[config.mk]
export PLATFORM = asap7
export DESIGN_NAME = heap_drain_ctrl
export DESIGN_NICKNAME = d
export VERILOG_FILES = /design/src/rtl/heap_pkg.sv /design/src/rtl/heap_obuf_fifo.sv /design/src/rtl/heap_drain_ctrl.sv
export SDC_FILE = /design/constraint.sdc
export NUM_CORES = 1
export LEC_CHECK = 0
export BUFFER_PORTS_ARGS = -buffer_cell BUFx2_ASAP7_75t_R
export CAP_MARGIN = 30
export CORE_MARGIN = 1
export CORE_UTILIZATION = 45
export CORNER = TC
export CTS_BUF_LIST = BUFx2_ASAP7_75t_R
export CTS_CLUSTER_SIZE = 10
export DETAILED_ROUTE_END_ITERATION = 10
export PLACE_DENSITY_LB_ADDON = 0.25
export SYNTH_ARGS = -nofsm -noshare
export SYNTH_HDL_FRONTEND = slang
export SYNTH_SLANG_ARGS = --single-unit
[constraint.sdc]
# times in ps, capacitances in fF
create_clock -name clk -period 950 [get_ports clk]
set_clock_uncertainty 5 [all_clocks]
set_input_delay 142.5 -clock clk [delete_from_list [all_inputs] [get_ports clk]]
set_output_delay 142.5 -clock clk [all_outputs]
set_load 5 [all_outputs]
[src/rtl/heap_pkg.sv]
// Shared definitions for the heap output-side drain controller.
//   heap_cap()     : number of records a two-sub-heap sorter with nlevels levels can hold
//   FLUSH_KEY      : key value the heap returns for an empty slot
//   drain_st_e     : drain controller FSM encoding
//   is_sentinel()  : true when the low key_width bits of key are all ones
package heap_pkg;

  localparam int unsigned HeapKeyWidth = 7;
  localparam logic [HeapKeyWidth-1:0] FLUSH_KEY = {HeapKeyWidth{1'b1}};

  typedef enum logic [2:0] {
    StIdle,
    StInit,
    StWaitSort,
    StDrain,
    StFinish,
    StDone
  } drain_st_e;

  // Two sub-heaps, each a full binary tree of nlevels-1 levels.
  function automatic int unsigned heap_cap(input int unsigned nlevels);
    return 2 * ((32'd1 << (nlevels - 1)) - 1);
  endfunction

  function automatic logic is_sentinel(input logic [31:0] key, input int unsigned key_width);
    logic [31:0] mask;
    mask = (key_width >= 32) ? '1 : ((32'd1 << key_width) - 32'd1);
    return (key & mask) == mask;
  endfunction

endpackage

[src/rtl/heap_obuf_fifo.sv]
// First-word-fall-through output buffer, Width x Depth (Depth a power of two, >= 2).
//   clk, rstn    : clock, asynchronous active-low reset
//   push_i       : write push_data_i (accepted when not full, or when popping the same cycle)
//   pop_i        : drop the head entry (ignored when empty)
//   pop_data_o   : head entry, forced to zero while empty
//   count_o      : occupancy, empty_o / full_o : status flags
module heap_obuf_fifo #(
  parameter int unsigned Width = 292,
  parameter int unsigned Depth = 4
) (
  input  logic                     clk,
  input  logic                     rstn,
  input  logic                     push_i,
  input  logic [Width-1:0]         push_data_i,
  input  logic                     pop_i,
  output logic [Width-1:0]         pop_data_o,
  output logic [$clog2(Depth):0]   count_o,
  output logic                     empty_o,
  output logic                     full_o
);

  localparam int unsigned AddrW = $clog2(Depth);

  logic [Width-1:0] mem_q [Depth];
  logic [AddrW-1:0] wr_q, wr_d, rd_q, rd_d;
  logic [AddrW:0]   cnt_q, cnt_d;
  logic             do_push, do_pop;

  assign empty_o = (cnt_q == '0);
  assign full_o  = (cnt_q == (AddrW + 1)'(Depth));
  assign count_o = cnt_q;

  assign do_pop  = pop_i && !empty_o;
  assign do_push = push_i && (!full_o || do_pop);

  always_comb begin
    wr_d  = wr_q;
    rd_d  = rd_q;
    cnt_d = cnt_q;
    if (do_push) wr_d = wr_q + 1'b1;
    if (do_pop)  rd_d = rd_q + 1'b1;
    if (do_push && !do_pop) cnt_d = cnt_q + 1'b1;
    if (!do_push && do_pop) cnt_d = cnt_q - 1'b1;
  end

  always_ff @(posedge clk or negedge rstn) begin
    if (!rstn) begin
      wr_q  <= '0;
      rd_q  <= '0;
      cnt_q <= '0;
    end else begin
      wr_q  <= wr_d;
      rd_q  <= rd_d;
      cnt_q <= cnt_d;
    end
  end

  // Storage needs no reset: the head is masked while empty.
  always_ff @(posedge clk) begin
    if (do_push) mem_q[wr_q] <= push_data_i;
  end

  assign pop_data_o = empty_o ? '0 : mem_q[rd_q];

endmodule

[src/rtl/heap_drain_ctrl.sv]
// Output-side reader for the two-sub-heap top-K sorter. Starts a heap session, waits for
// sort completion, reads records back with credit-paced flush strobes and streams them out.
//   clk, rstn               : clock, asynchronous active-low reset
//   start, n_items          : begin a session reading up to n_items records (IDLE only)
//   heap_init, heap_flush   : control strobes to the heap
//   heap_sort_end, heap_dout: heap status and record returned FLUSH_LAT cycles after flush
//   m_data, m_valid, m_ready: sorted record stream
//   busy, done, out_count   : status; out_count holds until the next start
module heap_drain_ctrl
  import heap_pkg::*;
#(
  parameter int unsigned DATA_WIDTH = 292,
  parameter int unsigned KEY_WIDTH  = 7,
  parameter int unsigned NLEVELS    = 6,
  parameter int unsigned FLUSH_LAT  = 0,
  parameter int unsigned OBUF_DEPTH = 4
) (
  input  logic                  clk,
  input  logic                  rstn,
  input  logic                  start,
  input  logic [6:0]            n_items,
  output logic                  heap_init,
  output logic                  heap_flush,
  input  logic                  heap_sort_end,
  input  logic [DATA_WIDTH-1:0] heap_dout,
  output logic [DATA_WIDTH-1:0] m_data,
  output logic                  m_valid,
  input  logic                  m_ready,
  output logic                  busy,
  output logic                  done,
  output logic [6:0]            out_count
);

  localparam int unsigned HeapCap = heap_cap(NLEVELS);
  localparam logic [6:0]  CapLim  = 7'(HeapCap);
  localparam int unsigned CntW    = $clog2(OBUF_DEPTH) + 1;

  drain_st_e       state_q, state_d;
  logic [6:0]      limit_q, limit_d;
  logic [6:0]      issued_q, issued_d;
  logic [6:0]      out_count_q, out_count_d;
  logic            stop_q, stop_d;

  logic            start_acc, cap_vld, sentinel, credit_ok;
  logic [7:0]      inflight;
  logic [CntW-1:0] fifo_count;
  logic            fifo_empty, fifo_full, fifo_push, fifo_pop;

  // Flush history: stage 0 is heap_flush itself, stages 1..FLUSH_LAT are registered. The
  // last stage marks the cycle heap_dout carries the matching record.
  if (FLUSH_LAT > 0) begin : g_lat
    logic [FLUSH_LAT-1:0] sr_q;
    always_ff @(posedge clk or negedge rstn) begin
      if (!rstn) sr_q <= '0;
      else       sr_q <= (sr_q << 1) | FLUSH_LAT'(heap_flush);
    end
    assign cap_vld  = sr_q[FLUSH_LAT-1];
    assign inflight = 8'($countones(sr_q));
  end else begin : g_nolat
    assign cap_vld  = heap_flush;
    assign inflight = '0;
  end

  assign sentinel  = is_sentinel(32'(heap_dout[KEY_WIDTH-1:0]), KEY_WIDTH);
  // Once the first empty slot is seen, anything still in flight is past the end as well.
  assign fifo_push = cap_vld && !stop_q && !sentinel;
  assign fifo_pop  = m_valid && m_ready;
  assign start_acc = (state_q == StIdle) && start;
  // Every in-flight record must already have a FIFO slot reserved.
  assign credit_ok = (8'(fifo_count) + inflight) < 8'(OBUF_DEPTH);

  always_ff @(posedge clk or negedge rstn) begin
    if (!rstn) state_q <= StIdle;
    else       state_q <= state_d;
  end

  always_comb begin
    state_d = state_q;
    unique case (state_q)
      StIdle:     if (start) state_d = StInit;
      StInit:     state_d = (limit_q == '0) ? StDone : StWaitSort;
      StWaitSort: if (heap_sort_end) state_d = StDrain;
      StDrain:    if ((issued_q == limit_q) || stop_q) state_d = StFinish;
      StFinish:   if ((inflight == '0) && fifo_empty) state_d = StDone;
      StDone:     state_d = StIdle;
      default:    state_d = StIdle;
    endcase
  end

  always_comb begin
    heap_init  = (state_q == StInit);
    done       = (state_q == StDone);
    busy       = (state_q != StIdle);
    heap_flush = (state_q == StDrain) && (issued_q < limit_q) && !stop_q && credit_ok;
  end

  always_comb begin
    limit_d     = limit_q;
    issued_d    = issued_q;
    stop_d      = stop_q;
    out_count_d = out_count_q;
    if (start_acc) begin
      limit_d     = (n_items > CapLim) ? CapLim : n_items;
      issued_d    = '0;
      stop_d      = 1'b0;
      out_count_d = '0;
    end else begin
      if (heap_flush)           issued_d    = issued_q + 7'd1;
      if (cap_vld && sentinel)  stop_d      = 1'b1;
      if (fifo_pop)             out_count_d = out_count_q + 7'd1;
    end
  end

  always_ff @(posedge clk or negedge rstn) begin
    if (!rstn) begin
      limit_q     <= '0;
      issued_q    <= '0;
      stop_q      <= 1'b0;
      out_count_q <= '0;
    end else begin
      limit_q     <= limit_d;
      issued_q    <= issued_d;
      stop_q      <= stop_d;
      out_count_q <= out_count_d;
    end
  end

  assign out_count = out_count_q;
  assign m_valid   = !fifo_empty;

  heap_obuf_fifo #(
    .Width (DATA_WIDTH),
    .Depth (OBUF_DEPTH)
  ) u_obuf (
    .clk         (clk),
    .rstn        (rstn),
    .push_i      (fifo_push),
    .push_data_i (heap_dout),
    .pop_i       (fifo_pop),
    .pop_data_o  (m_data),
    .count_o     (fifo_count),
    .empty_o     (fifo_empty),
    .full_o      (fifo_full)
  );

  a_no_push_when_full : assert property (@(posedge clk) disable iff (!rstn)
    !(fifo_push && fifo_full && !fifo_pop));

endmodule

[asap7_excerpts/config.mk]
# From asap7/config.mk (excerpt)
# A value set with ?= is a default, which the design's own settings replace.
export DONT_USE_CELLS          = *x1p*_ASAP7* *xp*_ASAP7*
export DONT_USE_CELLS          += SDF* ICG*
export IO_PLACER_H             ?= M4
export IO_PLACER_V             ?= M5
export PLACE_DENSITY ?= 0.60
export MIN_ROUTING_LAYER       ?= M2
export MIN_CLK_ROUTING_LAYER   ?= M4
export MAX_ROUTING_LAYER       ?= M7
[asap7_excerpts/tech.lef]
# From asap7/lef/asap7_tech_1x_201209.lef (excerpt)
LAYER M1
  TYPE ROUTING ;
  DIRECTION VERTICAL ;
  PITCH 0.036 ;
  WIDTH 0.018 ;
END M1
LAYER M2
  TYPE ROUTING ;
  DIRECTION HORIZONTAL ;
  WIDTH 0.018 ;
  PITCH 0.045 0.036 ;
END M2
LAYER M3
  TYPE ROUTING ;
  DIRECTION VERTICAL ;
  PITCH 0.036 ;
  WIDTH 0.018 ;
END M3
LAYER M4
  TYPE ROUTING ;
  DIRECTION HORIZONTAL ;
  PITCH 0.048 ;
  WIDTH 0.024 ;
END M4
LAYER M5
  TYPE ROUTING ;
  DIRECTION VERTICAL ;
  PITCH 0.048 ;
  WIDTH 0.024 ;
END M5
LAYER M6
  TYPE ROUTING ;
  DIRECTION HORIZONTAL ;
  PITCH 0.064 ;
  WIDTH 0.032 ;
END M6
LAYER M7
  TYPE ROUTING ;
  DIRECTION VERTICAL ;
  PITCH 0.064 ;
  WIDTH 0.032 ;
  TYPE ROUTING ;
  DIRECTION VERTICAL ;
END M7
# From asap7/lef/asap7sc7p5t_28_R_1x_220121a.lef (excerpt)
SITE asap7sc7p5t
  CLASS CORE ;
  SIZE 0.054 BY 0.270 ;
END asap7sc7p5t
[asap7_excerpts/setRC.tcl]
# From asap7/setRC.tcl (excerpt)
# Resistance in kohm and capacitance in fF, per um of wire. Final timing uses extracted values instead.
set_layer_rc -layer M2 -resistance 4.62311E-02 -capacitance 1.84542E-01
set_layer_rc -layer M3 -resistance 3.63251E-02 -capacitance 1.53955E-01
set_layer_rc -layer M4 -resistance 2.03083E-02 -capacitance 1.89434E-01
set_layer_rc -layer M5 -resistance 1.93005E-02 -capacitance 1.71593E-01
set_layer_rc -layer M6 -resistance 1.18619E-02 -capacitance 1.76146E-01
set_layer_rc -layer M7 -resistance 1.25311E-02 -capacitance 1.47030E-01
set_wire_rc -signal -resistance 3.23151E-02 -capacitance 1.73323E-01
set_wire_rc -clock -resistance 5.13971E-02 -capacitance 1.44549E-01
[asap7_excerpts/cells.lib]
/* Parts of the Liberty data used for synthesis and timing (excerpt, values as in the source). It
   holds, for a selection of cell families, the type with the most instances after synthesis of run
   1. Some cells of the worst setup path after synthesis of run 1 are included. Delay tables are
   given for some arcs of that path, cut to the rows and columns near its slews and loads. Where
   several tables fit an arc's edges, the slowest sets its delay; tables that set no delay on this
   path are left out. All files have the units and conditions of the first. Everything else is left
   out. */
/* asap7/lib/NLDM/asap7sc7p5t_INVBUF_RVT_TT_nldm_220122.lib.gz */
library (asap7sc7p5t_INVBUF_RVT_TT_nldm_211120) {
  delay_model : table_lookup;
  capacitive_load_unit (1,ff);
  leakage_power_unit : "1pW";
  time_unit : "1ps";
  voltage_unit : "1V";
  nom_temperature : 25;
  nom_voltage : 0.7;
  operating_conditions (PVT_0P7V_25C) {
    process : 1;
    temperature : 25;
    voltage : 0.7;
  }
  lu_table_template (delay_template_7x7_x1) {
    variable_1 : input_net_transition;
    variable_2 : total_output_net_capacitance;
  }
  cell (BUFx2_ASAP7_75t_R) {
    area : 0.0729;
    pin (Y) {
      direction : output;
      function : "A";
      timing () {
        related_pin : "A";
        timing_sense : positive_unate;
        timing_type : combinational;
        cell_rise (delay_template_7x7_x1) {
          index_1 ("20, 40");
          index_2 ("2.88, 5.76, 11.52, 23.04");
          values ( \
            "25.515, 31.5351, 43.0399, 65.9169", \
            "31.04, 37.1229, 48.6769, 71.4952" \
          );
        }
      }
    }
    pin (A) {
      direction : input;
      capacitance : 0.534279;
    }
  }
  cell (INVx1_ASAP7_75t_R) {
    area : 0.04374;
    leakage_power () {
      value : 51.1588;
    }
    pin (Y) {
      direction : output;
      function : "!A";
      timing () {
        related_pin : "A";
        timing_sense : negative_unate;
        timing_type : combinational;
        cell_rise (delay_template_7x7_x1) {
          index_1 ("10, 20");
          index_2 ("1.44, 2.88, 5.76");
          values ( \
            "11.6159, 17.3129, 28.738", \
            "15.2686, 21.1646, 32.4575" \
          );
        }
      }
    }
    pin (A) {
      direction : input;
      capacitance : 0.619928;
    }
  }
}
/* asap7/lib/NLDM/asap7sc7p5t_OA_RVT_TT_nldm_211120.lib.gz */
library (asap7sc7p5t_OA_RVT_TT_nldm_211120) {
  lu_table_template (delay_template_7x7_x1) {
    variable_1 : input_net_transition;
    variable_2 : total_output_net_capacitance;
  }
  cell (OA21x2_ASAP7_75t_R) {
    area : 0.10206;
    leakage_power () {
      value : 177.822;
    }
    pin (Y) {
      direction : output;
      function : "(A1 * B) + (A2 * B)";
      timing () {
        related_pin : "B";
        timing_sense : positive_unate;
        timing_type : combinational;
        when : "(A1 * !A2)";
        cell_rise (delay_template_7x7_x1) {
          index_1 ("40, 80, 160");
          index_2 ("2.88, 5.76, 11.52");
          values ( \
            "33.0099, 39.4472, 51.2875", \
            "39.2085, 45.718, 57.6294", \
            "47.909, 54.5765, 66.5786" \
          );
        }
      }
    }
    pin (A1) {
      direction : input;
      capacitance : 0.554684;
    }
    pin (A2) {
      direction : input;
      capacitance : 0.584891;
    }
    pin (B) {
      direction : input;
      capacitance : 0.572654;
    }
  }
}
/* asap7/lib/NLDM/asap7sc7p5t_SEQ_RVT_TT_nldm_220123.lib */
library (asap7sc7p5t_SEQ_RVT_TT_nldm_220123) {
  lu_table_template (delay_template_7x7) {
    variable_1 : input_net_transition;
    variable_2 : total_output_net_capacitance;
  }
  cell (DFFASRHQNx1_ASAP7_75t_R) {
    area : 0.37908;
    pin (QN) {
      direction : output;
      function : "IQN";
      timing () {
        related_pin : "CLK";
        timing_sense : non_unate;
        timing_type : rising_edge;
        cell_fall (delay_template_7x7) {
          index_1 ("5, 10, 20");
          index_2 ("1.44, 2.88, 5.76");
          values ( \
            "58.133, 67.2161, 80.6453", \
            "59.8579, 68.9454, 82.3745", \
            "63.2169, 72.3062, 85.7377" \
          );
        }
      }
    }
    pin (CLK) {
      direction : input;
      capacitance : 0.462899;
    }
    pin (D) {
      direction : input;
      capacitance : 0.561679;
    }
    pin (RESETN) {
      direction : input;
      capacitance : 0.73979;
    }
    pin (SETN) {
      direction : input;
      capacitance : 1.07945;
    }
    ff (IQN,IQNN) {
      clear : "!SETN";
      clocked_on : "CLK";
      next_state : "!D";
      preset : "!RESETN";
    }
  }
  cell (DFFHQNx1_ASAP7_75t_R) {
    area : 0.2916;
    leakage_power () {
      value : 229.737;
    }
    pin (QN) {
      direction : output;
      function : "IQN";
    }
    pin (CLK) {
      direction : input;
      capacitance : 0.474736;
    }
    pin (D) {
      direction : input;
      capacitance : 0.558822;
    }
    ff (IQN,IQNN) {
      clocked_on : "CLK";
      next_state : "!D";
    }
  }
}
/* asap7/lib/NLDM/asap7sc7p5t_SIMPLE_RVT_TT_nldm_211120.lib.gz */
library (asap7sc7p5t_SIMPLE_RVT_TT_nldm_211120) {
  lu_table_template (delay_template_7x7_x1) {
    variable_1 : input_net_transition;
    variable_2 : total_output_net_capacitance;
  }
  cell (AND3x1_ASAP7_75t_R) {
    area : 0.08748;
    pin (Y) {
      direction : output;
      function : "(A * B * C)";
      timing () {
        related_pin : "B";
        timing_sense : positive_unate;
        timing_type : combinational;
        cell_fall (delay_template_7x7_x1) {
          index_1 ("40, 80");
          index_2 ("0.72, 1.44, 2.88");
          values ( \
            "24.8667, 27.6454, 32.6509", \
            "31.8246, 34.7575, 39.8673" \
          );
        }
      }
    }
    pin (A) {
      direction : input;
      capacitance : 0.589755;
    }
    pin (B) {
      direction : input;
      capacitance : 0.553015;
    }
    pin (C) {
      direction : input;
      capacitance : 0.55229;
    }
  }
  cell (NAND2x1_ASAP7_75t_R) {
    area : 0.08748;
    leakage_power () {
      value : 91.2355;
    }
    pin (Y) {
      direction : output;
      function : "(!A) + (!B)";
    }
    pin (A) {
      direction : input;
      capacitance : 0.990183;
    }
    pin (B) {
      direction : input;
      capacitance : 0.990331;
    }
  }
}
### After elaboration in Yosys (flattened, before gate mapping)

Memory sizes are Yosys's and may differ from the RTL's.
Index checks and enable logic that the tools add are counted.

* word-level logic and storage cells: 77
* memories kept: 1
* output and inout bits: 304
* bits in writable memories: 1168
* flip-flop bits (word level): 32
* bits of input ports: 304

* reductions and logical operators: 29
* magnitude comparators: 3
* eq/ne operators: 12
* add/subtract/negate cells: 6
* multiplexer cells: 18

Memory list
* u_obuf.mem_q: depth 4, bits a word 292, rd ports 1, clocked after memory_dff 0, write ports 1, line heap_obuf_fifo.sv:24 `logic [Width-1:0] mem_q [Depth];`

Operator list (number)
* 292-bit two-way mux: 1
* 7-bit two-way mux: 5
* 3-bit two-way mux: 7
* 3-bit one-hot mux with 5 select lines: 1
* 7-bit by 1-bit adder with 7-bit output, second input constant: 2
* 1-bit logical AND: 12
* 3-bit == test, second input constant: 3
* 2-bit != test, second input constant: 4
* 2-bit nonzero test: 4
* 7-bit == test: 1
* 7-bit == test, second input constant: 1
* 7-bit by 6-bit greater-than comparator with 1-bit output, second input constant: 1
* 7-bit logical NOT: 1
* 7-bit < comparator: 1
* 3-bit by 2-bit == test with 1-bit output, second input constant: 2
* 1-bit logical NOT: 6
* 3-bit logical NOT: 2
* 2-bit by 1-bit adder with 2-bit output, second input constant: 2
* 1-bit two-way mux: 4
* 4-bit AND reduction: 1
* 3-bit by 1-bit adder with 3-bit output, second input constant: 1
* 3-bit by 1-bit == test with 1-bit output, second input constant: 1
* 3-bit < comparator, second input constant: 1
* 3-bit nonzero test: 1
* other kinds (2): 3

### Logic depth before layout (Yosys ltp)

Gate-level depths: netlist of run 1.

* depth after elaboration: 10
* mapped depth: 10
* mapped depth without buffers: 8

### By module

Synthesis of run 1 repeated with hierarchy kept, for this count alone.

* cells, all modules: 6278
* area, all modules: 826.978 um^2

By module, submodules not included
* heap_obuf_fifo: cells an instance 6123, area an instance 805.822 um^2, instances 1, seq. area each 343.242 um^2
* heap_drain_ctrl: cells an instance 155, area an instance 21.156 um^2, instances 1, seq. area each 9.098 um^2

### Worst setup path after synthesis of run 1

Ideal clock, no wire load.

* path kind: register -> output
* start point: register u_obuf.cnt_q[0] (netlist: u_obuf.count_o[0])
* end point: output port m_data[270]
* data required time: 802.5 ps
* slack: 562.8 ps
* stages on the path, launching flop included: 6
* data arrival time: 239.7 ps
* path buffers: 2
* cells stage by stage: DFFASRHQNx1 > AND3x1 > INVx1 > BUFx2 > BUFx2 > OA21x2

* longest elaborated chain between the ends: 2

Ends and longest elaborated chain
* from (decl): line heap_obuf_fifo.sv:26 `logic [AddrW:0] cnt_q, cnt_d;`
* from (signal assigned): line heap_obuf_fifo.sv:54 `cnt_q <= cnt_d;`
* 3-bit logical NOT: line heap_obuf_fifo.sv:29 `assign empty_o = (cnt_q == '0);`
* 292-bit two-way mux: line heap_obuf_fifo.sv:63 `assign pop_data_o = empty_o ? '0 : mem_q[rd_q];`
* to (decl): line heap_drain_ctrl.sv:26 `output logic [DATA_WIDTH-1:0] m_data,`

No other way between the ends.

### Worst setup path in the final report of run 1

* start point: register u_obuf.rd_q[1]
* end point: output port m_data[167]

* longest elaborated chain between the ends: 2

Ends and longest elaborated chain
* from (decl): line heap_obuf_fifo.sv:25 `logic [AddrW-1:0] wr_q, wr_d, rd_q, rd_d;`
* from (signal assigned): line heap_obuf_fifo.sv:53 `rd_q <= rd_d;`
* memory read 4 x 292 bit
* 292-bit two-way mux: line heap_obuf_fifo.sv:63

No other way between the ends.

### Cells and area after synthesis of run 1, for the excerpt's cell types

Cells by type
* NAND2x1: number 1473, total area 128.858 um^2
* OA21x2: number 1176, total area 120.023 um^2
* DFFHQNx1: number 1168, total area 340.589 um^2
* INVx1: number 609, total area 26.638 um^2
* BUFx2: number 304, total area 22.162 um^2
* DFFASRHQNx1: number 31, total area 11.751 um^2
* AND3x1: number 18, total area 1.575 um^2
* types not in the excerpt (25): number 1446, total area 149.037 um^2
* total: number 6225, total area 800.632 um^2

### Worst setup path after synthesis of run 1, arc by arc

Ideal clock, no wire load.

* path kind: register -> output
* launch clock arrival: 0.0 ps

Arc by arc
* DFFASRHQNx1: pins CLK->QN, transitions rise->fall, input transition 0.0 ps, load 4.11 fF, cell delay 71.2 ps, arrival at the output 71.2 ps
* AND3x1: pins B->Y, transitions fall->fall, input transition 46.0 ps, load 1.11 fF, cell delay 27.4 ps, arrival at the output 98.6 ps
* INVx1: pins A->Y, transitions fall->rise, input transition 11.7 ps, load 4.21 fF, cell delay 23.2 ps, arrival at the output 121.9 ps
* BUFx2: pins A->Y, transitions rise->rise, input transition 39.3 ps, load 5.46 fF, cell delay 36.3 ps, arrival at the output 158.1 ps
* BUFx2: pins A->Y, transitions rise->rise, input transition 28.1 ps, load 10.15 fF, cell delay 42.6 ps, arrival at the output 200.7 ps
* OA21x2: pins B->Y, transitions rise->rise, input transition 48.0 ps, load 5.00 fF, cell delay 39.0 ps, arrival at the output 239.7 ps

* data arrival time: 239.7 ps
* data required time: 802.5 ps
* slack: 562.8 ps

==> results of run 1 <==
-- layout by cell type, fill, tap and decap left out, drive strengths merged --
cell and instances:
OR3 12, AO32 1, AOI21 3, XNOR2 8
OR4 1, DFFHQN 1168, AOI22 1, OA21 1176
INV 644, AND4 4, DFFASRHQN 31, BUF 1801
NAND2 1473, OAI21 5, AO21 303, AO221 2
AND3 18, OR2 4, OR5 5, NAND3 1
NOR2 300, TIEHI 31, CKINVDC 1, AND2 12
XOR2 5, AO22 2, OA211 587, AND5 1
-- layer usage --
metal	global-route usage [%]	vias up	part of all wire, %
M7	0	-	0
M1	-	22870	-
M3	19.73	3148	44
M6	0	0	0.016
M2	26.75	30880	41
M5	2.899	5	3.6
M4	3.994	640	11
-- cells in the mapped netlist --
master	count	area [sq um]
BUFx3	98	8.573
DFFASRHQNx1	31	11.75
OA211x2	587	68.47
XOR2x2	5	0.8019
AND4x1	4	0.4082
BUFx2	304	22.16
INVx2	3	0.1750
XNOR2x2	8	1.283
AO221x1	2	0.2916
OR3x1	12	1.050
AND5x1	1	0.1166
BUFx12f	3	0.7873
INVx1	609	26.64
BUFx4f	57	6.648
OAI21x1	5	0.5832
NOR2x1	300	26.24
TIEHIx1	1	0.04374
AO22x1	2	0.2624
NAND2x1	1473	128.9
OR2x2	4	0.3499
NAND3x1	1	0.1604
DFFHQNx1	1168	340.6
AO32x1	1	0.1166
AND3x1	18	1.575
AOI22x1	1	0.1458
AND2x2	12	1.050
OA21x2	1176	120.0
OR5x1	5	0.5832
AOI21x1	3	0.3499
OR4x1	1	0.1021
AO21x1	303	26.51
BUFx6f	27	3.937
-- flip-flops by register name, indices dropped and copies added (netlist names) --
name and count:
stop_q 1, u_obuf.wr_q 2, limit_q 6, u_obuf.rd_q 2, u_obuf.mem_q 1168, u_obuf.count_o 3, issued_q 7, out_count 7
state_q 3
-- kinds of logic (layout without fill, tap and decap cells) --
logic type,Yosys count,count (layout),synth area share (%)
compound gates,2080,2080,27.07
xor+xnor,13,13,0.2604
buf+inv,1101,2446,8.608
flops,1199,1199,44.01
other cells,1,31,0.005463
simple gates,1831,1831,20.05
-- worst max-delay path: stages (launching register included) --
cell and delay [ps]:
DFFASRHQNx1 124, INVx4 75, BUFx10 54, BUFx24 47, OA211x2 106, OA21x2 26
BUFx2 28
-- power by group through the flow --
| stage | Sequential, W | Combinational [W] | Clock [W] |
|---|---|---|---|
| 6_report | 0.00356 | 0.00524 | 0.000913 |
| 5_1_grt | 0.00360 | 0.00547 | 0.000986 |
| 4_1_cts | 0.00356 | 0.00522 | 0.000927 |
| 3_5_place_dp | 0.00363 | 0.00515 | 0 |
| 3_3_place_gp | 0.00362 | 0.00514 | 0 |
| 2_1_floorplan | 0.00357 | 0.00441 | 0 |
-- per-stage QoR --
step,setup slack (ps),total power [W],std cells,area (sq um)
2_1_floorplan,562.8,0.007975,6255,801.9
3_3_place_gp,291.3,0.008762,6835,824.1
3_5_place_dp,281.5,0.008773,6835,824.1
4_1_cts,87.19,0.009700,7820,896.1
5_1_grt,23.28,0.01006,7988,909.8
6_report,72.60,0.009711,7988,909.8
-- area by class of cell --
cell class,count,share of cell area [%]
clock buffers,333,2.668
clock inverters,33,0.2853
inverters,612,2.957
multi-input cells,3924,41.70
flip-flops and latches,1199,38.73
well taps,388,1.244
tie cells,31,0.1490
repair buffers,1468,12.27
-- how the worst max path moves through the flow --
stage / from / end / slack (ps) / depth (start not counted)
2_1_floorplan: u_obuf.count_o[0] / m_data[270] / 563 / 5
3_3_place_gp: u_obuf.rd_q[1] / m_data[167] / 291 / 5
3_5_place_dp: u_obuf.rd_q[1] / m_data[167] / 282 / 5
4_1_cts: u_obuf.rd_q[1] / m_data[167] / 87 / 5
5_1_grt: u_obuf.rd_q[1] / m_data[167] / 23 / 6
6_report: u_obuf.rd_q[1] / m_data[167] / 73 / 6
-- repair_timing --
action,4_1_cts,5_1_grt
endpoints found under the hold margin,1208,530
hold buffers,619,164
setup endpoints to repair,0,0
==> impl_metrics.env, run 1 <==
export IMPL_dr_pass1_iters=4
export IMPL_fp_dieH_um=44.18
export IMPL_hold_slack_ps=33.25
export IMPL_r2r_worst_path_cells=8
export IMPL_initial_core_util_pct=45.42
export IMPL_violations="slew limit"
export IMPL_clockBufferDepth=3
export IMPL_grt_pass1_vias=50840
export IMPL_fill_cells=8989
export IMPL_holdPathStages=4
export IMPL_hold_violations=0
export IMPL_min_from="heap_dout[114]"
export IMPL_drt_m2_wl_um=7509
export IMPL_coreArea_sq_um=1763
export IMPL_pwr_share_clk_pct=9.4
export IMPL_r2r_start="state_q[1]"
export IMPL_ir_worst_vdd_v=0.004114
export IMPL_ys_types=32
export IMPL_cts_tree="done"
export IMPL_die_area_sq_um=1952
export IMPL_start_kind="register"
export IMPL_layout_drive_gt1_share_pct=47.83
export IMPL_wl_m3_um=8068
export IMPL_cp_arrival_ps=730
export IMPL_die_w_um=44.18
export IMPL_route_m4_wl_um=2001
export IMPL_num_io_pins=608
export IMPL_area_delta_synth_final_pct=13.63
export IMPL_grt_ovfl_total=0
export IMPL_drt_iter0_drc=1108
export IMPL_dp_hpwl_um=11410
export IMPL_grt_usage_pct=10.82
export IMPL_fin_util_pct=51.61
export IMPL_tns_ps=0
export IMPL_wirelength_um=18250
export IMPL_max_slew_worst_pin_slew_ps=349.2
export IMPL_syn_area_sq_um=800.6
export IMPL_final_setup_viol_count=0
export IMPL_rsz0062_at_grt="no"
export IMPL_yosys_warnings=1
export IMPL_rows=155
export IMPL_ys_ff_latch=1199
export IMPL_grt_pass1_wl_um=27540
export IMPL_path_max_fanout=109
export IMPL_numCtsBuffers=211
export IMPL_place_congestion=0.5861
export IMPL_regToRegEndpoint="u_obuf.mem_q[0][105]"
export IMPL_required_ps=803
export IMPL_postCtsSetupBuffers=0
export IMPL_hold_path_end="u_obuf.mem_q[1][114]"
export IMPL_clkLatencyLatePin_ps=162
export IMPL_cts_sinks=1199
export IMPL_status="complete, but fails checks"
export IMPL_swShare_pct=38.60
export IMPL_relSlewSlack_pct=-9.136
export IMPL_slew_violations=138
export IMPL_nNetsFinal=7751
export IMPL_viasPerCell=7.204
export IMPL_rrSetupSlack_ps=329
export IMPL_multiInputGateArea_sq_um=379.4
export IMPL_cp_end_kind="primary output"
export IMPL_power_frac_seq_pct=36.6
export IMPL_drv_cap=0
export IMPL_ff_latch_area_sq_um=352.3
export IMPL_max_freq_mhz=1140
export IMPL_path_clk_slew_ps=28
export IMPL_hold_path_class="input port to register"
export IMPL_ant_nets=0
export IMPL_wire_per_inst_um=2.284
export IMPL_via_count=57540
export IMPL_num_antenna_cells=0
export IMPL_cts_resized=0
export IMPL_root_buffer="BUFx2"
export IMPL_pwr_share_comb_pct=54.0
export IMPL_p_sw_w=0.003748
export IMPL_drcViolationCount=0
export IMPL_grt_max_degree=150
export IMPL_finalCritPeriodShare_pct=92.36
export IMPL_period_needed_ps=877.4
export IMPL_yosysSeqAreaShare_pct=44.01
export IMPL_powerDensity_nw_per_um2=10670
export IMPL_p_leak_nw=724.2
export IMPL_syn_inst=6225
export IMPL_internal_power_w=0.005962
export IMPL_io_buffers=607
export IMPL_htree_num_levels=4
export IMPL_path_class="register to primary output"
export IMPL_synth_avg_cell_area_sq_um=0.1286
No activity file was read; power rests on OpenSTA's default activity.
==> run 2, diff against run 1 <==
--- a/config.mk
+++ b/config.mk
@@ -13,7 +13,7 @@
 export CTS_BUF_LIST = BUFx2_ASAP7_75t_R
 export CTS_CLUSTER_SIZE = 10
 export DETAILED_ROUTE_END_ITERATION = 10
-export PLACE_DENSITY_LB_ADDON = 0.25
+export PLACE_DENSITY = 0.69
 export SYNTH_ARGS = -nofsm -noshare
 export SYNTH_HDL_FRONTEND = slang
 export SYNTH_SLANG_ARGS = --single-unit
==> impl_metrics.env, run 2 (synthesis results as in run 1) <==
export IMPL_root_buffer="BUFx2"
export IMPL_path_cells="BUFx10 > INVx4 > BUFx6f > OA211x2 > OA21x2 > BUFx2"
export IMPL_start_kind="register"
export IMPL_place_congestion=0.5763
export IMPL_wirelength_um=18370
export IMPL_hold_violations=0
export IMPL_largest_reg_flops=1168
export IMPL_layout_commonest_cell="BUFx2"
export IMPL_top_register="u_obuf.mem_q"
export IMPL_grt_use_m2_pct=25.42
export IMPL_num_io_pins=608
export IMPL_regToRegEndpoint="u_obuf.mem_q[3][77]"
export IMPL_clockBufferDepth=3
export IMPL_critPathLaunch="u_obuf.rd_q[1]"
export IMPL_tns_ps=0
export IMPL_period_needed_ps=866.2
export IMPL_drv_cap=0
export IMPL_via_count=57190
export IMPL_drt_iter0_drc=1104
export IMPL_grt_max_degree=181
export IMPL_dr_pass1_iters=4
export IMPL_htree_num_levels=4
export IMPL_wire_per_inst_um=2.328
export IMPL_ant_nets=0
export IMPL_final_setup_viol_count=0
export IMPL_relSlewSlack_pct=-9.027
export IMPL_max_freq_mhz=1155
export IMPL_cts_sinks=1199
export IMPL_crit_end="m_data[139]"
export IMPL_dpl_worst_slack_ps=298.0
export IMPL_initial_core_util_pct=45.42
export IMPL_numCtsBuffers=207
export IMPL_r2r_worst_path_cells=8
export IMPL_cts_tree="done"
export IMPL_die_area_sq_um=1952
export IMPL_p_leak_nw=717.8
export IMPL_cts_resized=0
export IMPL_m3_usage_pct=20.90
export IMPL_clkLatencyLatePin_ps=157
export IMPL_layout_setup_ws_ps=83.83
export IMPL_busiest_layer="M2"
export IMPL_slew_violations=83
export IMPL_nNetsFinal=7651
export IMPL_drcViolationCount=0
export IMPL_path_max_fanout=180
export IMPL_rsz0062_at_grt="no"
export IMPL_rrSetupSlack_ps=358
export IMPL_viasPerCell=7.250
export IMPL_grt_pass1_vias=50440
export IMPL_max_slew_worst_pin_slew_ps=348.9
export IMPL_violations="slew limit"
export IMPL_die_w_um=44.18
export IMPL_layout_drive_gt1_share_pct=47.14
export IMPL_dp_hpwl_um=11590
export IMPL_r2r_start="state_q[0]"
export IMPL_layout_cells_most_common_list="1,625 x BUFx2, 1,473 x NAND2x1, 1,176 x OA21x2"
export IMPL_crit_slowest_cell="OA211x2"
export IMPL_grt_usage_pct=10.89
export IMPL_grt_pass1_wl_um=27620
export IMPL_coreArea_sq_um=1763
export IMPL_min_from="heap_dout[79]"
export IMPL_ir_worst_vdd_v=0.004306
export IMPL_area_delta_synth_final_pct=12.79
export IMPL_io_buffers=607
export IMPL_hold_slack_ps=35.58
export IMPL_cp_end_kind="primary output"
export IMPL_fp_dieH_um=44.18
export IMPL_hold_path_class="input port to register"
export IMPL_powerDensity_nw_per_um2=10760
export IMPL_path_class="register to primary output"
export IMPL_path_clk_slew_ps=29
export IMPL_rows=155
export IMPL_grt_ovfl_total=0
export IMPL_finalCritPeriodShare_pct=91.18
export IMPL_status="complete, but fails checks"
export IMPL_crit_path_max_incr_delay_ps=111
export IMPL_grtUsagem4_pct=4.072
export IMPL_num_antenna_cells=0
export IMPL_required_ps=803
export IMPL_cp_arrival_ps=719
[run 2: cell types whose count changed in the layout (fill, tap and decap cells not counted), sizes merged]
| cell | change |
|---|---|
| BUF | -111 |
| CKINVDC | -1 |
| INV | +13 |
[run 2: metal layers]
metal,part of all wire [%],wire (um),vias up
M4,11,2025,655
M1,-,-,22670
M7,0,0,-
M2,39,7114,30660
M5,3.6,668,2
M3,47,8558,3205
M6,0,0,0
[run 2: worst min-delay path by stage]
| stage | slack (ps) | cells past startpoint | endpoint |
|---|---|---|---|
| 2_1_floorplan | 50 | 1 | stop_q |
| 3_3_place_gp | 56 | 1 | stop_q |
| 3_5_place_dp | 55 | 1 | stop_q |
| 4_1_cts | 0.003 | 3 | u_obuf.mem_q[0][286] |
| 5_1_grt | 0.009 | 4 | u_obuf.mem_q[2][278] |
| 6_report | 36 | 4 | u_obuf.mem_q[2][79] |
[run 2: through the flow]
stage	cell area, sq um	util (%)	power, W	cells
6_report	903.0	51.23	0.009714	7889
5_1_grt	903.0	51.23	0.01005	7889
4_1_cts	885.4	50.23	0.009669	7677
3_5_place_dp	823.3	46.71	0.008776	6820
3_3_place_gp	822.9	46.68	0.008755	6819
2_1_floorplan	801.9	-	0.007975	6255
[run 2: power breakdown]
part	total, W	switching, W	internal (W)
logic	0.00528	0.00260	0.00268
clock network	0.000890	0.000549	0.000341
registers	0.00355	0.000603	0.00295
total	0.00971	0.00375	0.00596
[run 2: cell type report]
type                            instances  area, sq um
Clock buffer                          318        23.18
Clock inverter                         45        2.829
Fill cell                            8750        859.7
Inverter                              612        26.90
Multi-Input combinational cell       3924        379.4
Sequential cell                      1199        352.3
Tap cell                              388        11.31
Tie cell                               31        1.356
Timing Repair Buffer                 1372        105.7
[run 2: repair_timing]
item	CTS	global route
hold buffers	494	206
endpoints found under the hold margin	1208	757
setup buffers	0	0
[run 2: worst max-delay path: cells and delay by family (launching register included)]
kind,cells,cell delay (ps)
AO/OA/AOI/OAI,2,138
flip-flops,1,61
buffers and inverters,4,248
==> run 3, diff against run 2 <==
--- a/config.mk
+++ b/config.mk
@@ -5,6 +5,7 @@
 export SDC_FILE = /design/constraint.sdc
 export NUM_CORES = 1
 export LEC_CHECK = 0
+export ABC_AREA = 1
 export BUFFER_PORTS_ARGS = -buffer_cell BUFx2_ASAP7_75t_R
 export CAP_MARGIN = 30
 export CORE_MARGIN = 1
@@ -14,6 +15,7 @@
 export CTS_CLUSTER_SIZE = 10
 export DETAILED_ROUTE_END_ITERATION = 10
 export PLACE_DENSITY = 0.69
+export SLEW_MARGIN = 20
 export SYNTH_ARGS = -nofsm -noshare
 export SYNTH_HDL_FRONTEND = slang
 export SYNTH_SLANG_ARGS = --single-unit
==> impl_metrics.env, run 3 <==
export IMPL_status="complete, no violations"
export IMPL_period_needed_ps=834.4
export IMPL_cp_end_kind="primary output"
export IMPL_postCtsHoldBufs=632
export IMPL_rows=161
export IMPL_final_setup_viol_count=0
export IMPL_nNetsFinal=8127
export IMPL_path_class="register to primary output"
export IMPL_synth_xor_area_share_pct=0.1489
export IMPL_min_from="heap_dout[267]"
export IMPL_postCtsSetupBuffers=0
export IMPL_syn_inst=6634
export IMPL_required_ps=803
export IMPL_dpl_instance_area_sq_um=871.2
export IMPL_synth_ff_type="DFFHQNx1"
export IMPL_yosys_warnings=1
export IMPL_wirelength_um=20660
export IMPL_rsz0062_at_grt="no"
export IMPL_die_w_um=45.76
export IMPL_drt_iter0_drc=875
export IMPL_dp_hpwl_um=12900
export IMPL_powerDensity_nw_per_um2=9585
export IMPL_max_freq_mhz=1198
export IMPL_pwr_share_comb_pct=54.4
export IMPL_ant_nets=0
export IMPL_synth_compound_area_share_pct=40.12
export IMPL_pwr_share_clk_pct=9.8
export IMPL_yosysTopAreaCell="DFFHQNx1"
export IMPL_yosysSeqAreaShare_pct=40.90
export IMPL_stdcell_area_sq_um=958.5
export IMPL_swShare_pct=45.34
export IMPL_path_max_fanout=114
export IMPL_grt_pass1_wl_um=31380
export IMPL_num_io_pins=608
export IMPL_layout_drive_gt1_share_pct=24.06
export IMPL_grt_usage_pct=11.55
export IMPL_drv_cap=0
export IMPL_finalCritPeriodShare_pct=87.83
export IMPL_cts_sinks=1199
export IMPL_clockBufferDepth=3
export IMPL_max_slew_worst_pin_slew_ps=306.3
export IMPL_hold_violations=0
export IMPL_internal_power_w=0.005022
export IMPL_synth_area_leaders="DFFHQNx1 40%, OAI21x1 24%, AO21x1 12%"
export IMPL_syn_area_sq_um=861.6
export IMPL_tns_ps=0
export IMPL_relSlewSlack_pct=4.272
export IMPL_synth_avg_cell_area_sq_um=0.1299
export IMPL_io_buffers=607
export IMPL_synth_comb_area_leader="compound AO/OA/AOI/OAI gates"
export IMPL_root_buffer="BUFx2"
export IMPL_r2r_start="state_q[2]"
export IMPL_top_register="u_obuf.mem_q"
export IMPL_hold_path_class="input port to register"
export IMPL_grt_pass1_vias=58310
export IMPL_yosys_area_share_simple_pct=7.140
export IMPL_slew_violations=0
export IMPL_coreArea_sq_um=1899
export IMPL_place_congestion=0.5543
export IMPL_fill_cells=9320
export IMPL_numCtsBuffers=210
export IMPL_layout_commonest_cell="OAI21x1"
export IMPL_initial_core_util_pct=45.37
export IMPL_dr_pass1_iters=4
export IMPL_p_leak_nw=770.6
export IMPL_multiInputGateArea_sq_um=408.5
export IMPL_critPathLaunch="u_obuf.rd_q[1]"
export IMPL_area_delta_synth_final_pct=11.25
export IMPL_wire_per_inst_um=2.467
export IMPL_fp_dieH_um=45.76
export IMPL_p_sw_w=0.004165
export IMPL_cp_arrival_ps=687
export IMPL_ys_types=33
export IMPL_yosys_cell_count_top_type="OAI21x1"
export IMPL_ir_worst_vdd_v=0.005119
export IMPL_grt_max_degree=144
export IMPL_largest_reg_flops=1168
export IMPL_ys_ff_latch=1199
export IMPL_async_reset_ff_share_pct=2.585
export IMPL_path_clk_slew_ps=26
export IMPL_htree_num_levels=4
export IMPL_layout_cells_most_common_list="1,762 x OAI21x1, 1,713 x BUFx2, 1,184 x AO21x1"
export IMPL_viasPerCell=7.579
export IMPL_synthDominantCellAreaShare_pct=39.53
export IMPL_start_kind="register"
export IMPL_drcViolationCount=0
export IMPL_cts_resized=0
export IMPL_die_area_sq_um=2094
export IMPL_clkLatencyLatePin_ps=164
export IMPL_ys_top_cells_by_count="1,762 x OAI21x1, 1,184 x AO21x1, 1,168 x DFFHQNx1, 917 x INVx1, 606 x NAND2x1"
export IMPL_grt_ovfl_total=0
export IMPL_power_frac_seq_pct=35.8
export IMPL_cts_tree="done"
export IMPL_num_antenna_cells=0
export IMPL_ff_latch_area_sq_um=352.3
export IMPL_synth_fa_ha_area_share_pct=0
export IMPL_via_count=63450
-- run 3: logic make-up (layout without fill, tap and decap cells) --
| logic type | count (synthesis) | count (layout) |
|---|---|---|
| buffers and inverters | 1479 | 2784 |
| AOI/OAI and AO/OA | 3260 | 3260 |
| DFF | 1199 | 1199 |
| other | 1 | 31 |
| and+or+nand+nor | 687 | 687 |
| xor gates and xnor gates | 8 | 8 |
-- run 3: worst paths after layout --
check | endpoint | slack, ps | cells past startpoint
worst max-delay path | m_data[183] | 116 | 7
worst min-delay path | u_obuf.mem_q[3][267] | 34 | 5
worst max register to register | u_obuf.mem_q[2][202] | 398 | 12
worst min register to register | u_obuf.mem_q[1][11] | 45 | 1
max in group asynchronous | u_obuf.rd_q[1] | 846 | 4
min in group asynchronous | out_count[3] | 37 | 4
-- run 3: area by class of cell --
cell class	instances	share of cell area, %
timing repair buffer	1501	12.31
inverter	925	4.250
multi-input combinational	3955	42.61
tie	31	0.1415
clock buffer	319	2.426
clock inverter	39	0.2723
tap	403	1.226
sequential	1199	36.76
-- run 3: power groups by stage --
stage	clock, W	combinational (W)	sequential (W)
6_report	0.000900	0.00500	0.00329
5_1_grt	0.000968	0.00523	0.00333
4_1_cts	0.000908	0.00499	0.00329
3_3_place_gp	0	0.00489	0.00335
3_5_place_dp	0	0.00493	0.00336
2_1_floorplan	0	0.00419	0.00330
-- run 3: through the flow --
stage          worst slack (ps)  total power (W)  hold WS [ps]  std cells  util (%)
2_1_floorplan             535.6         0.007490         44.33       6664         -
3_3_place_gp              319.0         0.008238         45.43       7214     45.82
3_5_place_dp              318.6         0.008296         45.97       7217     45.87
4_1_cts                   120.6         0.009182      0.009978       8207     49.66
5_1_grt                   57.70         0.009529       0.04872       8372     50.47
6_report                  115.6         0.009188         33.72       8372     50.47
-- run 3: critical path, stage by stage (launching register included) --
cell	delay, ps
DFFASRHQNx1	61
BUFx6f	73
INVx4	86
BUFx6f	54
AO21x1	59
AO21x1	25
AOI21x1	19
BUFx2	37
-- run 3: routing by layer --
| metal | wire (um) | vias up | global-route usage (%) | part of all wire, % |
|---|---|---|---|---|
| M7 | 0 | - | 0 | 0 |
| M6 | 5 | 0 | 0.02911 | 0.024 |
| M5 | 671 | 4 | 2.628 | 3.2 |
| M4 | 2154 | 684 | 3.153 | 10 |
| M3 | 10480 | 3599 | 24.41 | 51 |
| M2 | 7344 | 34950 | 25.95 | 36 |
| M1 | - | 24210 | - | - |
